**src/rtl/fb_arbiter_if.sv**
```systemverilog
// -----------------------------------------------------------------------------
// fb_arbiter_if
// Bundles every frame-buffer arbiter signal except clock and reset: the
// scanout read channel, the host write and host read handshakes, the RAM
// command/response port and the starve flag.
//   master : the surrounding system (scanout, host, RAM model) drives requests
//            and mem_rdata, and receives the responses.
//   slave  : the arbiter itself.
// -----------------------------------------------------------------------------
interface fb_arbiter_if #(
   parameter int ADDR_W = 14,
   parameter int DATA_W = 8
);
   // scanout channel
   logic              scan_req;
   logic [ADDR_W-1:0] scan_addr;
   logic [DATA_W-1:0] scan_data;
   logic              scan_valid;
   // host write channel
   logic              wr_valid;
   logic              wr_ready;
   logic [ADDR_W-1:0] wr_addr;
   logic [DATA_W-1:0] wr_data;
   // host read channel
   logic              rd_valid;
   logic              rd_ready;
   logic [ADDR_W-1:0] rd_addr;
   logic [DATA_W-1:0] rd_data;
   logic              rd_data_valid;
   // RAM port
   logic              mem_en;
   logic              mem_we;
   logic [ADDR_W-1:0] mem_addr;
   logic [DATA_W-1:0] mem_wdata;
   logic [DATA_W-1:0] mem_rdata;
   // starvation monitor
   logic              starve;
   logic              starve_clr;

   modport master (
      output scan_req, scan_addr, wr_valid, wr_addr, wr_data,
             rd_valid, rd_addr, mem_rdata, starve_clr,
      input  scan_data, scan_valid, wr_ready, rd_ready, rd_data,
             rd_data_valid, mem_en, mem_we, mem_addr, mem_wdata, starve
   );

   modport slave (
      input  scan_req, scan_addr, wr_valid, wr_addr, wr_data,
             rd_valid, rd_addr, mem_rdata, starve_clr,
      output scan_data, scan_valid, wr_ready, rd_ready, rd_data,
             rd_data_valid, mem_en, mem_we, mem_addr, mem_wdata, starve
   );
endinterface

```
**src/rtl/fb_arbiter.sv**
```systemverilog
// -----------------------------------------------------------------------------
// fb_arbiter
// Shares the single-port 128x96x8 frame-buffer RAM between VGA scanout (always
// wins), a host write port and a host read port (round-robin between them).
// Grant is combinational; the granted command is registered onto the RAM port
// one cycle later, and read data comes back on scan_data / rd_data with a
// fixed 3-cycle latency and a one-cycle strobe.
// Ports:
//   clk   : PLL pixel clock
//   rst_n : asynchronous active-low reset
//   bus   : fb_arbiter_if.slave (scanout, host wr/rd, RAM port, starve flag)
// -----------------------------------------------------------------------------
module fb_arbiter #(
   parameter int ADDR_W     = 14,
   parameter int DATA_W     = 8,
   parameter int DEPTH      = 12288,
   parameter int STARVE_MAX = 1023
) (
   input logic         clk,
   input logic         rst_n,
   fb_arbiter_if.slave bus
);

   localparam logic [ADDR_W-1:0] DEPTH_A    = ADDR_W'(DEPTH);
   localparam logic [9:0]        STARVE_LIM = 10'(STARVE_MAX);

   typedef enum logic       {HOST_WR, HOST_RD} host_e;
   typedef enum logic [1:0] {SRC_NONE, SRC_SCAN, SRC_RD} src_e;
   typedef struct packed {
      src_e src;
      logic oor;
   } tag_t;

   host_e      last_host;
   tag_t       tag1, tag2;
   logic [9:0] starve_cnt;

   logic scan_gnt, wr_gnt, rd_gnt;
   logic scan_oor, wr_oor, rd_oor;
   logic host_stall;

   // Grant: scan first, then the host port that did not win last time when
   // both are asking. last_host resets to RD so the first contest goes to WR.
   assign scan_gnt = bus.scan_req;
   assign wr_gnt   = !bus.scan_req && bus.wr_valid &&
                     (!bus.rd_valid || last_host == HOST_RD);
   assign rd_gnt   = !bus.scan_req && bus.rd_valid &&
                     (!bus.wr_valid || last_host == HOST_WR);

   assign bus.wr_ready = wr_gnt;
   assign bus.rd_ready = rd_gnt;

   assign scan_oor = bus.scan_addr >= DEPTH_A;
   assign wr_oor   = bus.wr_addr   >= DEPTH_A;
   assign rd_oor   = bus.rd_addr   >= DEPTH_A;

   // A host is waiting but neither host port won this cycle.
   assign host_stall = (bus.wr_valid || bus.rd_valid) && !(wr_gnt || rd_gnt);

   // Command register and stage-1 read tag. Out-of-range accesses never reach
   // the RAM; reads among them still carry a tag so data returns as 0 on time.
   // NOTE: sequential state uses non-blocking (<=) so every register samples
   // the pre-edge value of every other register, independent of block order.
   always_ff @(posedge clk or negedge rst_n) begin
      if (!rst_n) begin
         bus.mem_en    <= 1'b0;
         bus.mem_we    <= 1'b0;
         bus.mem_addr  <= '0;
         bus.mem_wdata <= '0;
         tag1          <= '{src: SRC_NONE, oor: 1'b0};
         last_host     <= HOST_RD;
      end else begin
         bus.mem_en <= 1'b0;
         bus.mem_we <= 1'b0;
         tag1       <= '{src: SRC_NONE, oor: 1'b0};
         if (scan_gnt) begin
            bus.mem_en   <= !scan_oor;
            bus.mem_addr <= bus.scan_addr;
            tag1         <= '{src: SRC_SCAN, oor: scan_oor};
         end else if (wr_gnt) begin
            bus.mem_en    <= !wr_oor;
            bus.mem_we    <= !wr_oor;
            bus.mem_addr  <= bus.wr_addr;
            bus.mem_wdata <= bus.wr_data;
            last_host     <= HOST_WR;
         end else if (rd_gnt) begin
            bus.mem_en   <= !rd_oor;
            bus.mem_addr <= bus.rd_addr;
            tag1         <= '{src: SRC_RD, oor: rd_oor};
            last_host    <= HOST_RD;
         end
      end
   end

   // Stage-2 tag lines up with mem_rdata; on exit the data is registered into
   // the output selected by the tag, the other output keeps its last value.
   // NOTE: the tag pipeline is reset to NONE so reads in flight at reset are
   // dropped and never produce a strobe afterwards.
   always_ff @(posedge clk or negedge rst_n) begin
      if (!rst_n) begin
         tag2              <= '{src: SRC_NONE, oor: 1'b0};
         bus.scan_data     <= '0;
         bus.scan_valid    <= 1'b0;
         bus.rd_data       <= '0;
         bus.rd_data_valid <= 1'b0;
      end else begin
         tag2              <= tag1;
         bus.scan_valid    <= 1'b0;
         bus.rd_data_valid <= 1'b0;
         case (tag2.src)
            SRC_SCAN: begin
               bus.scan_valid <= 1'b1;
               bus.scan_data  <= tag2.oor ? {DATA_W{1'b0}} : bus.mem_rdata;
            end
            SRC_RD: begin
               bus.rd_data_valid <= 1'b1;
               bus.rd_data       <= tag2.oor ? {DATA_W{1'b0}} : bus.mem_rdata;
            end
            default: ;
         endcase
      end
   end

   // Starvation watch: count consecutive stalled host cycles, saturate at the
   // limit, and set the sticky flag on a stalled cycle that finds the counter
   // already saturated (i.e. after STARVE_MAX+1 stalls). Set beats clear.
   always_ff @(posedge clk or negedge rst_n) begin
      if (!rst_n) begin
         starve_cnt <= '0;
         bus.starve <= 1'b0;
      end else begin
         if (!host_stall) begin
            starve_cnt <= '0;
         end else if (starve_cnt != STARVE_LIM) begin
            starve_cnt <= starve_cnt + 10'd1;
         end

         if (host_stall && starve_cnt == STARVE_LIM) begin
            bus.starve <= 1'b1;
         end else if (bus.starve_clr) begin
            bus.starve <= 1'b0;
         end
      end
   end

endmodule

```
**src/flat_wrapper.sv**
```systemverilog
// flat-port wrapper written by rule: the top's interface ports become plain ports
module fb_arbiter_flat 
#(
   parameter int ADDR_W     = 14,
   parameter int DATA_W     = 8,
   parameter int DEPTH      = 12288,
   parameter int STARVE_MAX = 1023
)
  (clk, rst_n, bus_scan_req, bus_scan_addr, bus_wr_valid, bus_wr_addr, bus_wr_data, bus_rd_valid, bus_rd_addr, bus_mem_rdata, bus_starve_clr, bus_scan_data, bus_scan_valid, bus_wr_ready, bus_rd_ready, bus_rd_data, bus_rd_data_valid, bus_mem_en, bus_mem_we, bus_mem_addr, bus_mem_wdata, bus_starve);
  fb_arbiter_if #(.ADDR_W(ADDR_W), .DATA_W(DATA_W)) bus_i ();
  input logic clk;
  input logic rst_n;
  input wire logic [$bits(bus_i.scan_req)-1:0] bus_scan_req;
  input wire logic [$bits(bus_i.scan_addr)-1:0] bus_scan_addr;
  input wire logic [$bits(bus_i.wr_valid)-1:0] bus_wr_valid;
  input wire logic [$bits(bus_i.wr_addr)-1:0] bus_wr_addr;
  input wire logic [$bits(bus_i.wr_data)-1:0] bus_wr_data;
  input wire logic [$bits(bus_i.rd_valid)-1:0] bus_rd_valid;
  input wire logic [$bits(bus_i.rd_addr)-1:0] bus_rd_addr;
  input wire logic [$bits(bus_i.mem_rdata)-1:0] bus_mem_rdata;
  input wire logic [$bits(bus_i.starve_clr)-1:0] bus_starve_clr;
  output wire logic [$bits(bus_i.scan_data)-1:0] bus_scan_data;
  output wire logic [$bits(bus_i.scan_valid)-1:0] bus_scan_valid;
  output wire logic [$bits(bus_i.wr_ready)-1:0] bus_wr_ready;
  output wire logic [$bits(bus_i.rd_ready)-1:0] bus_rd_ready;
  output wire logic [$bits(bus_i.rd_data)-1:0] bus_rd_data;
  output wire logic [$bits(bus_i.rd_data_valid)-1:0] bus_rd_data_valid;
  output wire logic [$bits(bus_i.mem_en)-1:0] bus_mem_en;
  output wire logic [$bits(bus_i.mem_we)-1:0] bus_mem_we;
  output wire logic [$bits(bus_i.mem_addr)-1:0] bus_mem_addr;
  output wire logic [$bits(bus_i.mem_wdata)-1:0] bus_mem_wdata;
  output wire logic [$bits(bus_i.starve)-1:0] bus_starve;
  assign bus_i.scan_req = bus_scan_req;
  assign bus_i.scan_addr = bus_scan_addr;
  assign bus_i.wr_valid = bus_wr_valid;
  assign bus_i.wr_addr = bus_wr_addr;
  assign bus_i.wr_data = bus_wr_data;
  assign bus_i.rd_valid = bus_rd_valid;
  assign bus_i.rd_addr = bus_rd_addr;
  assign bus_i.mem_rdata = bus_mem_rdata;
  assign bus_i.starve_clr = bus_starve_clr;
  assign bus_scan_data = bus_i.scan_data;
  assign bus_scan_valid = bus_i.scan_valid;
  assign bus_wr_ready = bus_i.wr_ready;
  assign bus_rd_ready = bus_i.rd_ready;
  assign bus_rd_data = bus_i.rd_data;
  assign bus_rd_data_valid = bus_i.rd_data_valid;
  assign bus_mem_en = bus_i.mem_en;
  assign bus_mem_we = bus_i.mem_we;
  assign bus_mem_addr = bus_i.mem_addr;
  assign bus_mem_wdata = bus_i.mem_wdata;
  assign bus_starve = bus_i.starve;
  fb_arbiter #(.ADDR_W(ADDR_W), .DATA_W(DATA_W), .DEPTH(DEPTH), .STARVE_MAX(STARVE_MAX)) u_core (.clk(clk), .rst_n(rst_n), .bus(bus_i));
endmodule
```
**config.mk**
```make
export PLATFORM = ihp-sg13g2
export DESIGN_NAME = fb_arbiter_flat
export DESIGN_NICKNAME = d
export VERILOG_FILES = /design/src/rtl/fb_arbiter_if.sv /design/src/rtl/fb_arbiter.sv /design/src/flat_wrapper.sv
export SDC_FILE = /design/constraint.sdc
export NUM_CORES = 1
export LEC_CHECK = 0
export BUFFER_PORTS_ARGS = -buffer_cell sg13g2_buf_1
export CAP_MARGIN = 20
export CORE_MARGIN = 20
export CORE_UTILIZATION = 45
export DETAILED_ROUTE_END_ITERATION = 8
export GPL_ROUTABILITY_DRIVEN = 1
export PLACE_DENSITY = 0.87
export RECOVER_POWER = 50
export SYNTH_ARGS = -nofsm -noshare
export SYNTH_HDL_FRONTEND = slang
export SYNTH_SLANG_ARGS = --single-unit
```
**constraint.sdc**
```tcl
create_clock -name clk -period 1.6 [get_ports clk]
set_clock_uncertainty 0.2 [all_clocks]
set_input_delay 0.16 -clock clk [delete_from_list [all_inputs] [get_ports clk]]
set_output_delay 0.16 -clock clk [all_outputs]
set_load 0.01 [all_outputs]
```
# Word level (Yosys, flattened, before mapping)

Cells that the tools add are included.

Reduce and logical (&&, ||, !) cells: 22
Magnitude comparators: 3
Eq/ne operators: 5
Add/sub/neg operators: 1
Bitwise gates (word level): 2
Multiplexer cells: 20

Operators by type and width:

| kind                  | count |
|---|---|
| $ge 14x14->1 const B  | 3 |
| $mux 14               | 3 |
| $mux 10               | 2 |
| $mux 1                | 11 |
| $add 10x1->10 const B | 1 |
| $eq 10x10->1 const B  | 1 |
| $ne 10x10->1 const B  | 1 |
| $mux 3                | 3 |
| $mux 8                | 1 |
| $logic_not 1->1       | 7 |
| $logic_and 1x1->1     | 6 |
| $logic_or 1x1->1      | 4 |
| $reduce_and 2->1      | 2 |
| $reduce_bool 2->1     | 2 |
| $reduce_bool 3->1     | 1 |
| $eq 2x1->1 const B    | 1 |
| $eq 2x2->1 const B    | 1 |
| $ne 2x2->1 const B    | 1 |
| $not 1->1             | 2 |

Output and inout bits: 45
Flip-flop bits (word level): 60
Logic and storage cells: 68
Input port bits: 64

# Depth between registers and ports, before layout

Gate-level depths: netlist of the first run.

Depth after elaboration: 8
Mapped depth: 6

# Least setup slack after synthesis of the first run

No wires, ideal clock.

Path kind: reg2reg
From: register u_core.starve_cnt[0]
To: register u_core.starve_cnt[0]
Cell stages (with the launch flop): 6
Buffers on the path: 1
Setup slack: 0.369 ns
Setup time: 0.135 ns
Period minus slack after synthesis: 1.231 ns
Arrival time: 0.896 ns
Required time: 1.265 ns
Cell sequence: dfrbpq_1 nand4_1 nor3_2 nand4_1 buf_4 o21ai_1

Word-level cells in the longest chain between the ends: 3

RTL lines:

| what                   | RTL line          | source |
|---|---|---|
| start, declared        | fb_arbiter.sv:36  | `logic [9:0] starve_cnt;` |
| start signal, assigned | fb_arbiter.sv:135 | `starve_cnt <= starve_cnt + 10'd1;` |
| $add 10x1->10          | fb_arbiter.sv:135 |  |
| $mux 10                | fb_arbiter.sv:134 | `end else if (starve_cnt != STARVE_LIM) begin` |
| $mux 10                | fb_arbiter.sv:132 | `if (!host_stall) begin` |

Parallel ways exist; a longest one is shown, timed or not. The select of a mux whose other input is x is not followed.
A chain may end at the register's enable or synchronous reset.

# Final worst setup path of the first run

From: input bus_wr_addr[13]
To: register u_core.bus.mem_addr[13] (netlist name)

Word-level cells in the longest chain between the ends: 2

RTL lines:

| what            | RTL line           | source |
|---|---|---|
| start, declared | flat_wrapper.sv:16 | `input wire logic [$bits(bus_i.wr_addr)-1:0] bus_wr_addr;` |
| $mux 14         | fb_arbiter.sv:80   | `end else if (wr_gnt) begin` |
| $mux 14         | fb_arbiter.sv:76   | `if (scan_gnt) begin` |

No other way between the ends.

==> results.toml, run 1 <==
[timing]
fin_ws_ns = 0.01137
timing.final.max_slew_violations = 0
rsz0062_at_grt = "true"
period_minus_slack_ns = 1.589
slew_headroom_pct = 89.84
fmax_mhz = 629.5
fin_tns_setup_ns = 0
hold_ws_ns = -0.003851
setup_viol = 0
hold_viol_final = 1
finalCritPeriodShare_pct = 99.29
drv_fanout = 1
tightest_slew_ns = 0.2547

[clock_network]
cts_buffers = 17
cts-root-buf = "buf_4"
clkTransAtPathRegs_ns = 0.03
clock-sinks = 60
cts_tree = "built"
ctsHtreeMaxLevel = 4
cts_buffer_depth = 2
clkLatencyLatePin_ns = 0.32

[synthesis]
synth-seq-cells = 60
syn-instance-count = 257
avgSynthCellArea_sq_um = 18.67
ys_types = 23
seq_area_frac_synth_pct = 61.25
synth.net_count = 321
ys_warn_count = 1
syn_area_sq_um = 4799

[global_route]
grt_util_all_layers_pct = 9.255
grt_overflow = 0
grt_start_max_net_pins = 17
grt_pass1_wl_microns = 20440
use_metal3_pct = 12.21
antenna_found_initial = 0
grt_busiest_layer = "Metal2"
use_metal2_pct = 25.11
grtUsagemetal4_pct = 1.476
grt_pass1_vias = 2833

[detailed_routing]
drt-vias-per-instance = 6.074
drc = 0
via_count = 2861
wl_microns = 13760
drt_iter0_drc = 217
antenna_left = 0
dr.pass1.iters = 4
avgRoutedWirePerCell_microns = 29.21

[worst_setup_path]
critPathCaptureType = "register"
critical_path_arrival_ns = 1.59
worst_setup_path_start_kind = "primary input"
worstPathRequired_ns = 1.61
path_class = "in2reg"
worstPathMaxFanout = 2

[power]
power_frac_comb_pct = 13.4
ir_drop_v = 0.01667
p_sw_share_pct = 18.77
leakage_uw = 0.2530
switchingPower_uw = 753.5
p_per_area_nw_per_um2 = 552.4
power_uw = 4014
p_int_uw = 3260
pwr-share-seq_pct = 57.0
p_clk_share_pct = 29.6

[floorplan]
rows = 26
core_sq_um = 10100
start_util_pct = 47.54
die_area_sq_um = 20530
die_h_microns = 143.3
tap_cells = 0
ioPinCount = 109
dieWidth_microns = 143.3

[finish]
drive_above_1_share_pct = 5.520
area_growth_pct = 51.42
fillerInstances = 378
fin_nets = 533
multiInputGateArea_sq_um = 1615
diodes = 0
layoutNonFillerInstCount = 471
seqCellArea_sq_um = 2939
utilization_pct = 71.98

[run_status]
violations = "hold timing, fanout limit"
status = "complete, but fails checks"

[min_path]
hp-class = "reg2reg"

[place]
dp_cells = 380
io_buffers = 108
dp_slack_ns = 0.2497
place_congestion = 0.5459
place_hpwl_microns = 8751

[job]
drv_cap = 0
## logic make-up (layout without fill, tap and decap cells)
| family | after synthesis | count (layout) | synth area share, % |
|---|---|---|---|
| AND/OR/NAND/NOR | 82 | 82 | 14.71 |
| AO/OA/AOI/OAI | 60 | 60 | 13.45 |
| multiplexers | 8 | 8 | 3.025 |
| buffers and inverters | 40 | 254 | 5.445 |
| flip-flops | 60 | 60 | 61.25 |
| XOR/XNOR | 7 | 7 | 2.117 |
## placed cells by master (no fill, tap or decap), drive strengths merged
cell type | Yosys | routed
o21ai | 28 | 28
xnor2 | 5 | 5
nor2 | 7 | 7
nor2b | 1 | 1
a22oi | 14 | 14
nand3 | 6 | 6
a21oi | 4 | 4
buf | 17 | 158
nor3 | 15 | 15
nand2b | 13 | 13
dlygate4sd3 | 0 | 69
and2 | 14 | 14
dfrbpq | 60 | 60
nand2 | 22 | 22
or2 | 1 | 1
xor2 | 2 | 2
mux2 | 8 | 8
inv | 23 | 27
nand4 | 2 | 2
or3 | 1 | 1
a221oi | 14 | 14
## final timing paths
path	start	slack, ns	to	cells past startpoint
worst min register to register	u_core.tag1[2]	-0.004	u_core.tag2[2]	0
worst max-delay path	bus_wr_addr[13]	0.01	u_core.bus.mem_addr[13]	6
worst max register to register	u_core.last_host	0.02	u_core.bus.mem_addr[13]	5
min in group asynchronous	rst_n	0.25	u_core.bus.mem_addr[6]	2
worst min-delay path	u_core.tag1[2]	-0.004	u_core.tag2[2]	0
max in group asynchronous	rst_n	0.45	u_core.bus.scan_data[5]	4
## critical path, stage by stage
cell and delay, ns:
dlygate4sd3_1 0.36, buf_1 0.10, nand3_1 0.11, dlygate4sd3_1 0.42, a22oi_1 0.07, dlygate4sd3_1 0.38
## flip-flops by register name, indices dropped and copies added (netlist names)
signal,flops
u_core.bus.rd_data,8
u_core.bus.mem_en,1
u_core.bus.scan_valid,1
u_core.bus.scan_data,8
u_core.bus.starve,1
u_core.bus.mem_we,1
u_core.tag2,3
u_core.starve_cnt,10
u_core.tag1,3
u_core.bus.mem_wdata,8
u_core.bus.rd_data_valid,1
u_core.bus.mem_addr,14
u_core.last_host,1
## layout make-up
type                            count  share of cell area (%)
Clock buffer                       17                   5.393
Timing Repair Buffer              210                   29.91
Multi-Input combinational cell    157                   22.22
Sequential cell                    60                   40.45
Inverter                           23                   1.723
Clock inverter                      4                  0.2996
## synthesized netlist by cell type
master | count | area, sq um
a22oi_1 | 14 | 151.9
o21ai_1 | 28 | 254.0
nor2_1 | 7 | 50.80
or3_1 | 1 | 12.70
xnor2_1 | 5 | 72.58
nor3_1 | 14 | 127.0
nand2_1 | 22 | 159.7
xor2_1 | 2 | 29.03
nand3_1 | 6 | 54.43
nand4_1 | 2 | 21.77
a21oi_1 | 4 | 36.29
mux2_1 | 8 | 145.2
or2_1 | 1 | 9.072
dfrbpq_1 | 60 | 2939
buf_1 | 13 | 94.35
nand2b_1 | 13 | 117.9
nor3_2 | 1 | 16.33
and2_1 | 14 | 127.0
a221oi_1 | 14 | 203.2
buf_4 | 1 | 14.52
inv_1 | 23 | 125.2
buf_2 | 3 | 27.22
nor2b_1 | 1 | 9.072
## power by group through the flow
stage / Combinational, uW / Clock, uW / Sequential, uW
after floorplan: 157 / 0 / 2330
after global placement: 380 / 0 / 2290
after detailed placement: 391 / 0 / 2300
after CTS: 511 / 1190 / 2290
after global routing: 585 / 1250 / 2300
final: 537 / 1190 / 2290
## layer usage
layer   routed length (microns)  vias to the layer above  part of all wire, %
Metal1                        -                     1365                    -
Metal2                     7217                     1318                   52
Metal3                     5293                      178                   38
Metal4                     1248                        0                  9.1
Metal5                        0                        -                    0
## timing repair
action,4_1_cts,5_1_grt
resized for setup,0,11
hold buffers,69,0
hold endpoints to repair,48,0
endpoints found under the setup margin,0,7
setup buffers,0,1
## per-stage QoR
| stage | hold slack (ns) | instance area (sq um) |
|---|---|---|
| after floorplan | -0.01642 | 4799 |
| after global placement | -0.01603 | 5686 |
| after detailed placement | -0.01578 | 5686 |
| after CTS | 0.0008601 | 7227 |
| after global routing | 0.0003396 | 7267 |
| final | -0.003851 | 7267 |
Power figures use the tool's default switching activity.
==> run 2, diff against run 1 <==
- PLACE_DENSITY: 0.87 -> 0.75
==> run 2 against run 1 <==
  * The run ends with fanout limit unresolved
  * Total power shrank 1.4%
  * Flip-flop and latch count is the same
  * Register-to-register slack gained 0.06 ns
  * First-iteration DRC count shrank 34%
  * Global-route usage shrank 0.93 points
  * Largest cell class unchanged
  * Largest power group unchanged
==> results.toml, run 2 (synthesis gave the netlist of run 1 again) <==
[finish]
drive_above_1_share_pct = 6.452
top_register = "u_core.bus.mem_addr"
fillerInstances = 426
area_growth_pct = 49.57
fin_nets = 527
design_area_sq_um = 7178
top_regs = "u_core.bus.mem_addr (14), u_core.starve_cnt (10)"
mostFrequentLayoutCells = "buf_1 (129), dlygate4sd3_1 (65), dfrbpq_1 (60), o21ai_1 (28), inv_1 (27)"
diodes = 0
largest_reg_flops = 14
final_common_cell = "buf_1"

[timing]
drv_fanout = 1
period_minus_slack_ns = 1.561
hold_ws_ns = 0.03225
fin_ws_ns = 0.03874
setup_viol = 0
rsz0062_at_grt = "false"
slew_headroom_pct = 91.25
tightest_slew_ns = 0.2195
fin_tns_setup_ns = 0
timing.final.max_slew_violations = 0
hold_viol_final = 0
finalCritPeriodShare_pct = 97.58
fmax_mhz = 640.5

[power]
pwr-share-seq_pct = 57.7
switchingPower_uw = 704.9
leakage_uw = 0.2467
power_frac_comb_pct = 12.8
ir_drop_v = 0.003949
p_int_uw = 3252
power_uw = 3957
p_clk_share_pct = 29.4
p_sw_share_pct = 17.82
p_per_area_nw_per_um2 = 551.3

[detailed_routing]
via_count = 2582
dr.pass1.iters = 4
wl_microns = 11940
drc = 0
antenna_left = 0
drt-vias-per-instance = 5.553
avgRoutedWirePerCell_microns = 25.68
drt_iter0_drc = 144

[floorplan]
dieWidth_microns = 143.3
die_area_sq_um = 20530
start_util_pct = 47.54
ioPinCount = 109
core_sq_um = 10100
die_h_microns = 143.3
rows = 26
tap_cells = 0

[global_route]
grt_start_max_net_pins = 17
grt_util_all_layers_pct = 8.322
grt_overflow = 0
grt_pass1_wl_microns = 18540
antenna_found_initial = 0
grt_pass1_vias = 2722

[place]
io_buffers = 108
place_hpwl_microns = 8512
place_congestion = 0.6020
placed_cell_area_sq_um = 5677
dp_slack_ns = 0.2422

[worst_setup_path]
worstPathMaxFanout = 7
path_class = "in2reg"
worstPathRequired_ns = 1.61
worst_setup_path_start_kind = "primary input"
critical_path_arrival_ns = 1.57
critPathCaptureType = "register"
crit_chain = "dlygate4sd3_1, buf_1, buf_1, buf_2, buf_2, nor3_1, a221oi_1, dlygate4sd3_1"
critical-path-max-stage-delay_ns = 0.39
slowest_stage = "dlygate4sd3_1"

[clock_network]
postCtsSetupBuffers = 0
ctsHtreeMaxLevel = 4
clkLatencyLatePin_ns = 0.32
cts-root-buf = "buf_4"
clkTransAtPathRegs_ns = 0.03
cts_buffer_depth = 2
cts_tree = "built"
cts_buffers = 17
clock-sinks = 60

[job]
drv_cap = 0

[run_status]
status = "complete, but fails checks"
violations = "fanout limit"

[min_path]
hp-class = "in2reg"
## run 2: cell count changes in the layout (fill, tap and decap cells not counted)
cell / previous run / this run
buf_2: 1 / 9
buf_4: 4 / 2
buf_1: 137 / 129
nor2_2: 1 / 0
nand2b_1: 12 / 13
nor2_1: 6 / 7
nand2b_2: 1 / 0
dlygate4sd3_1: 69 / 65
## run 2: path summary, 6_finish.rpt
check	from	end	slack, ns	cells after the start
worst min register to register	u_core.bus.rd_data[2]	u_core.bus.rd_data[2]	0.08	2
worst min-delay path	bus_wr_valid	u_core.tag1[2]	0.03	4
worst max-delay path	bus_scan_req	u_core.bus.mem_addr[10]	0.04	8
worst max register to register	u_core.last_host	u_core.bus.mem_addr[13]	0.08	5
min in group asynchronous	rst_n	u_core.bus.mem_addr[0]	0.34	2
max in group asynchronous	rst_n	u_core.bus.scan_data[3]	0.45	4
## run 2: final cells by class
type	count	area, sq um	area share, %
multi-input combinational	157	1606	22.37
timing repair buffer	204	2094	29.17
clock buffer	17	391.9	5.460
clock inverter	4	21.77	0.3033
sequential	60	2939	40.95
inverter	23	125.2	1.744
## run 2: metrics by stage
step,util [%],cells
detailed placement,56.24,379
global placement,56.24,379
global route,71.10,465
finish,71.10,465
floorplan,-,257
CTS,70.85,465
## run 2: power by group through the flow
stage                     sequential, uW  combinational [uW]  clock (uW)
final                               2280                 508        1160
after global routing                2300                 559        1240
after CTS                           2290                 500        1180
after detailed placement            2300                 389           0
after global placement              2300                 378           0
after floorplan                     2330                 157           0
## run 2: what timing repair did
action | CTS | global route
setup endpoints to repair | 0 | 10
endpoints found under the hold margin | 53 | 0
hold buffers | 65 | 0
resized for setup | 0 | 11
## run 2: worst max-delay path: cells and delay by family
family	cells	cell delay [ns]
compound gates	1	0.06
simple gates	1	0.13
buf+inv	6	1.22
## run 2: metal layers
layer   track usage (%)  up-vias  wire (microns)
Metal5                0        -               0
Metal2            22.39     1178            6534
Metal1                -     1350               -
Metal3            11.91       54            4970
Metal4           0.2997        0             436
==> run 3, diff against run 2 <==
- CORE_UTILIZATION: 45 -> 40
- PLACE_DENSITY: 0.75 -> 0.67
==> run 3 against run 2 <==
  * The run ends with hold timing, fanout limit unresolved
  * Critical path depth down 1
  * Clock power about the same
  * First-iteration DRC count up 18%
  * Die area up 8.9%
  * Core utilization down 9.5 points
  * Critical path type unchanged
  * Flip-flop and latch count unchanged
  * Total power up 0.11%
  * Sequential share of layout area up 0.45 points
==> results.toml, run 3 (synthesis gave the netlist of run 1 again) <==
[place]
io_buffers = 108
place_hpwl_microns = 8598
dp_cells = 380
place_congestion = 0.5581
placed_cell_area_sq_um = 5699

[floorplan]
tap_cells = 0
rows = 28
core_sq_um = 11530
start_util_pct = 41.61
die_area_sq_um = 22360
die_h_microns = 149.5
dieWidth_microns = 149.5
ioPinCount = 109

[power]
power_frac_comb_pct = 12.4
leakage_uw = 0.3383
ir_drop_v = 0.003304
p_sw_share_pct = 18.15
p_clk_share_pct = 29.9
p_int_uw = 3242
switchingPower_uw = 719.0
pwr-share-seq_pct = 57.7
p_per_area_nw_per_um2 = 557.9

[timing]
tightest_slew_ns = 0.2713
slew_headroom_pct = 89.18
setup_viol = 0
hold_ws_ns = -0.001931
finalCritPeriodShare_pct = 94.12
fin_tns_setup_ns = 0
period_minus_slack_ns = 1.506
timing.final.max_slew_violations = 0
hold_viol_final = 2
drv_fanout = 1
rsz0062_at_grt = "false"
fmax_mhz = 664.0

[finish]
diodes = 0
largest_reg_flops = 14
drive_above_1_share_pct = 4.762
fin_nets = 524
layoutNonFillerInstCount = 462
fillerInstances = 566
mostFrequentLayoutCells = "buf_1 (138), dlygate4sd3_1 (61), dfrbpq_1 (60), o21ai_1 (28), inv_1 (27)"
area_growth_pct = 47.94
top_register = "u_core.bus.mem_addr"
design_area_sq_um = 7100
top_regs = "u_core.bus.mem_addr (14), u_core.starve_cnt (10)"
final_common_cell = "buf_1"

[detailed_routing]
drt_iter0_drc = 170
antenna_left = 0
dr.pass1.iters = 6
wl_microns = 11840
drt-vias-per-instance = 5.604
via_count = 2589
drc = 0
avgRoutedWirePerCell_microns = 25.63

[global_route]
grt_overflow = 0
grt_pass1_vias = 2783
grt_pass1_wl_microns = 18740
grt_util_all_layers_pct = 7.651
antenna_found_initial = 0
grt_start_max_net_pins = 17

[run_status]
violations = "hold timing, fanout limit"
status = "complete, but fails checks"

[worst_setup_path]
worstPathMaxFanout = 8
worst_setup_path_start_kind = "primary input"
critical_path_arrival_ns = 1.52
worstPathRequired_ns = 1.61
path_class = "in2reg"
critPathCaptureType = "register"

[job]
drv_cap = 0

[clock_network]
cts-root-buf = "buf_4"
cts_tree = "built"
clkTransAtPathRegs_ns = 0.03
ctsHtreeMaxLevel = 4
clkLatencyLatePin_ns = 0.33
cts_buffers = 17
clock-sinks = 60
cts_buffer_depth = 2

[min_path]
hp-class = "reg2reg"
run 3: per-stage QoR:
| step | utilization (%) | hold WS [ns] | total power, uW | setup slack (ns) |
|---|---|---|---|---|
| 6_report | 61.56 | -0.001931 | 3961 | 0.09405 |
| 3_3_place_gp | 49.42 | -0.01505 | 2684 | 0.3175 |
| 2_1_floorplan | - | -0.01642 | 2482 | 0.3694 |
| 3_5_place_dp | 49.42 | -0.01414 | 2693 | 0.2245 |
| 5_1_grt | 61.56 | 0.004296 | 4105 | 0.007640 |
| 4_1_cts | 61.64 | 0.001158 | 3978 | 0.003429 |
run 3: final timing paths:
path | from | end | slack (ns) | depth (start not counted)
setup reg to reg | u_core.last_host | u_core.bus.mem_addr[8] | 0.10 | 6
min in group asynchronous | rst_n | u_core.bus.mem_addr[13] | 0.28 | 2
max in group asynchronous | rst_n | u_core.bus.mem_addr[7] | 0.40 | 4
setup / recovery | bus_scan_req | u_core.bus.mem_addr[6] | 0.09 | 7
hold / removal | u_core.tag1[1] | u_core.tag2[1] | -0.002 | 0
hold reg to reg | u_core.tag1[1] | u_core.tag2[1] | -0.002 | 0
run 3: power by group through the flow:
stage               clock network [uW]  logic (uW)  registers, uW
detailed placement                   0         391           2300
global route                      1260         545           2300
CTS                               1200         493           2290
floorplan                            0         157           2330
global placement                     0         383           2300
finish                            1180         492           2290
run 3: cell type report:
class | count | area, sq um | area share (%)
clock buffers | 17 | 391.9 | 5.520
inverters | 23 | 125.2 | 1.763
multi-input cells | 157 | 1606 | 22.62
flip-flops and latches | 60 | 2939 | 41.40
repair buffers | 201 | 2016 | 28.39
clock inverters | 4 | 21.77 | 0.3067
run 3: metal layers:
metal / track usage (%) / wire length [microns]
Metal2: 19.62 / 6330
Metal5: 0 / 0
Metal4: 0.7134 / 475
Metal3: 11.36 / 5037
run 3: worst max-delay path: stages:
cell and delay [ns]:
buf_1 0.06, dlygate4sd3_1 0.39, buf_1 0.14, buf_1 0.17, nor3_1 0.13, a221oi_1 0.06, dlygate4sd3_1 0.41
run 3: what timing repair did:
| item | in CTS | in global routing |
|---|---|---|
| setup endpoints to repair | 0 | 2 |
| endpoints found under the hold margin | 49 | 0 |
| setup buffers | 0 | 0 |
| gates resized for setup | 0 | 3 |
| hold buffers | 61 | 0 |
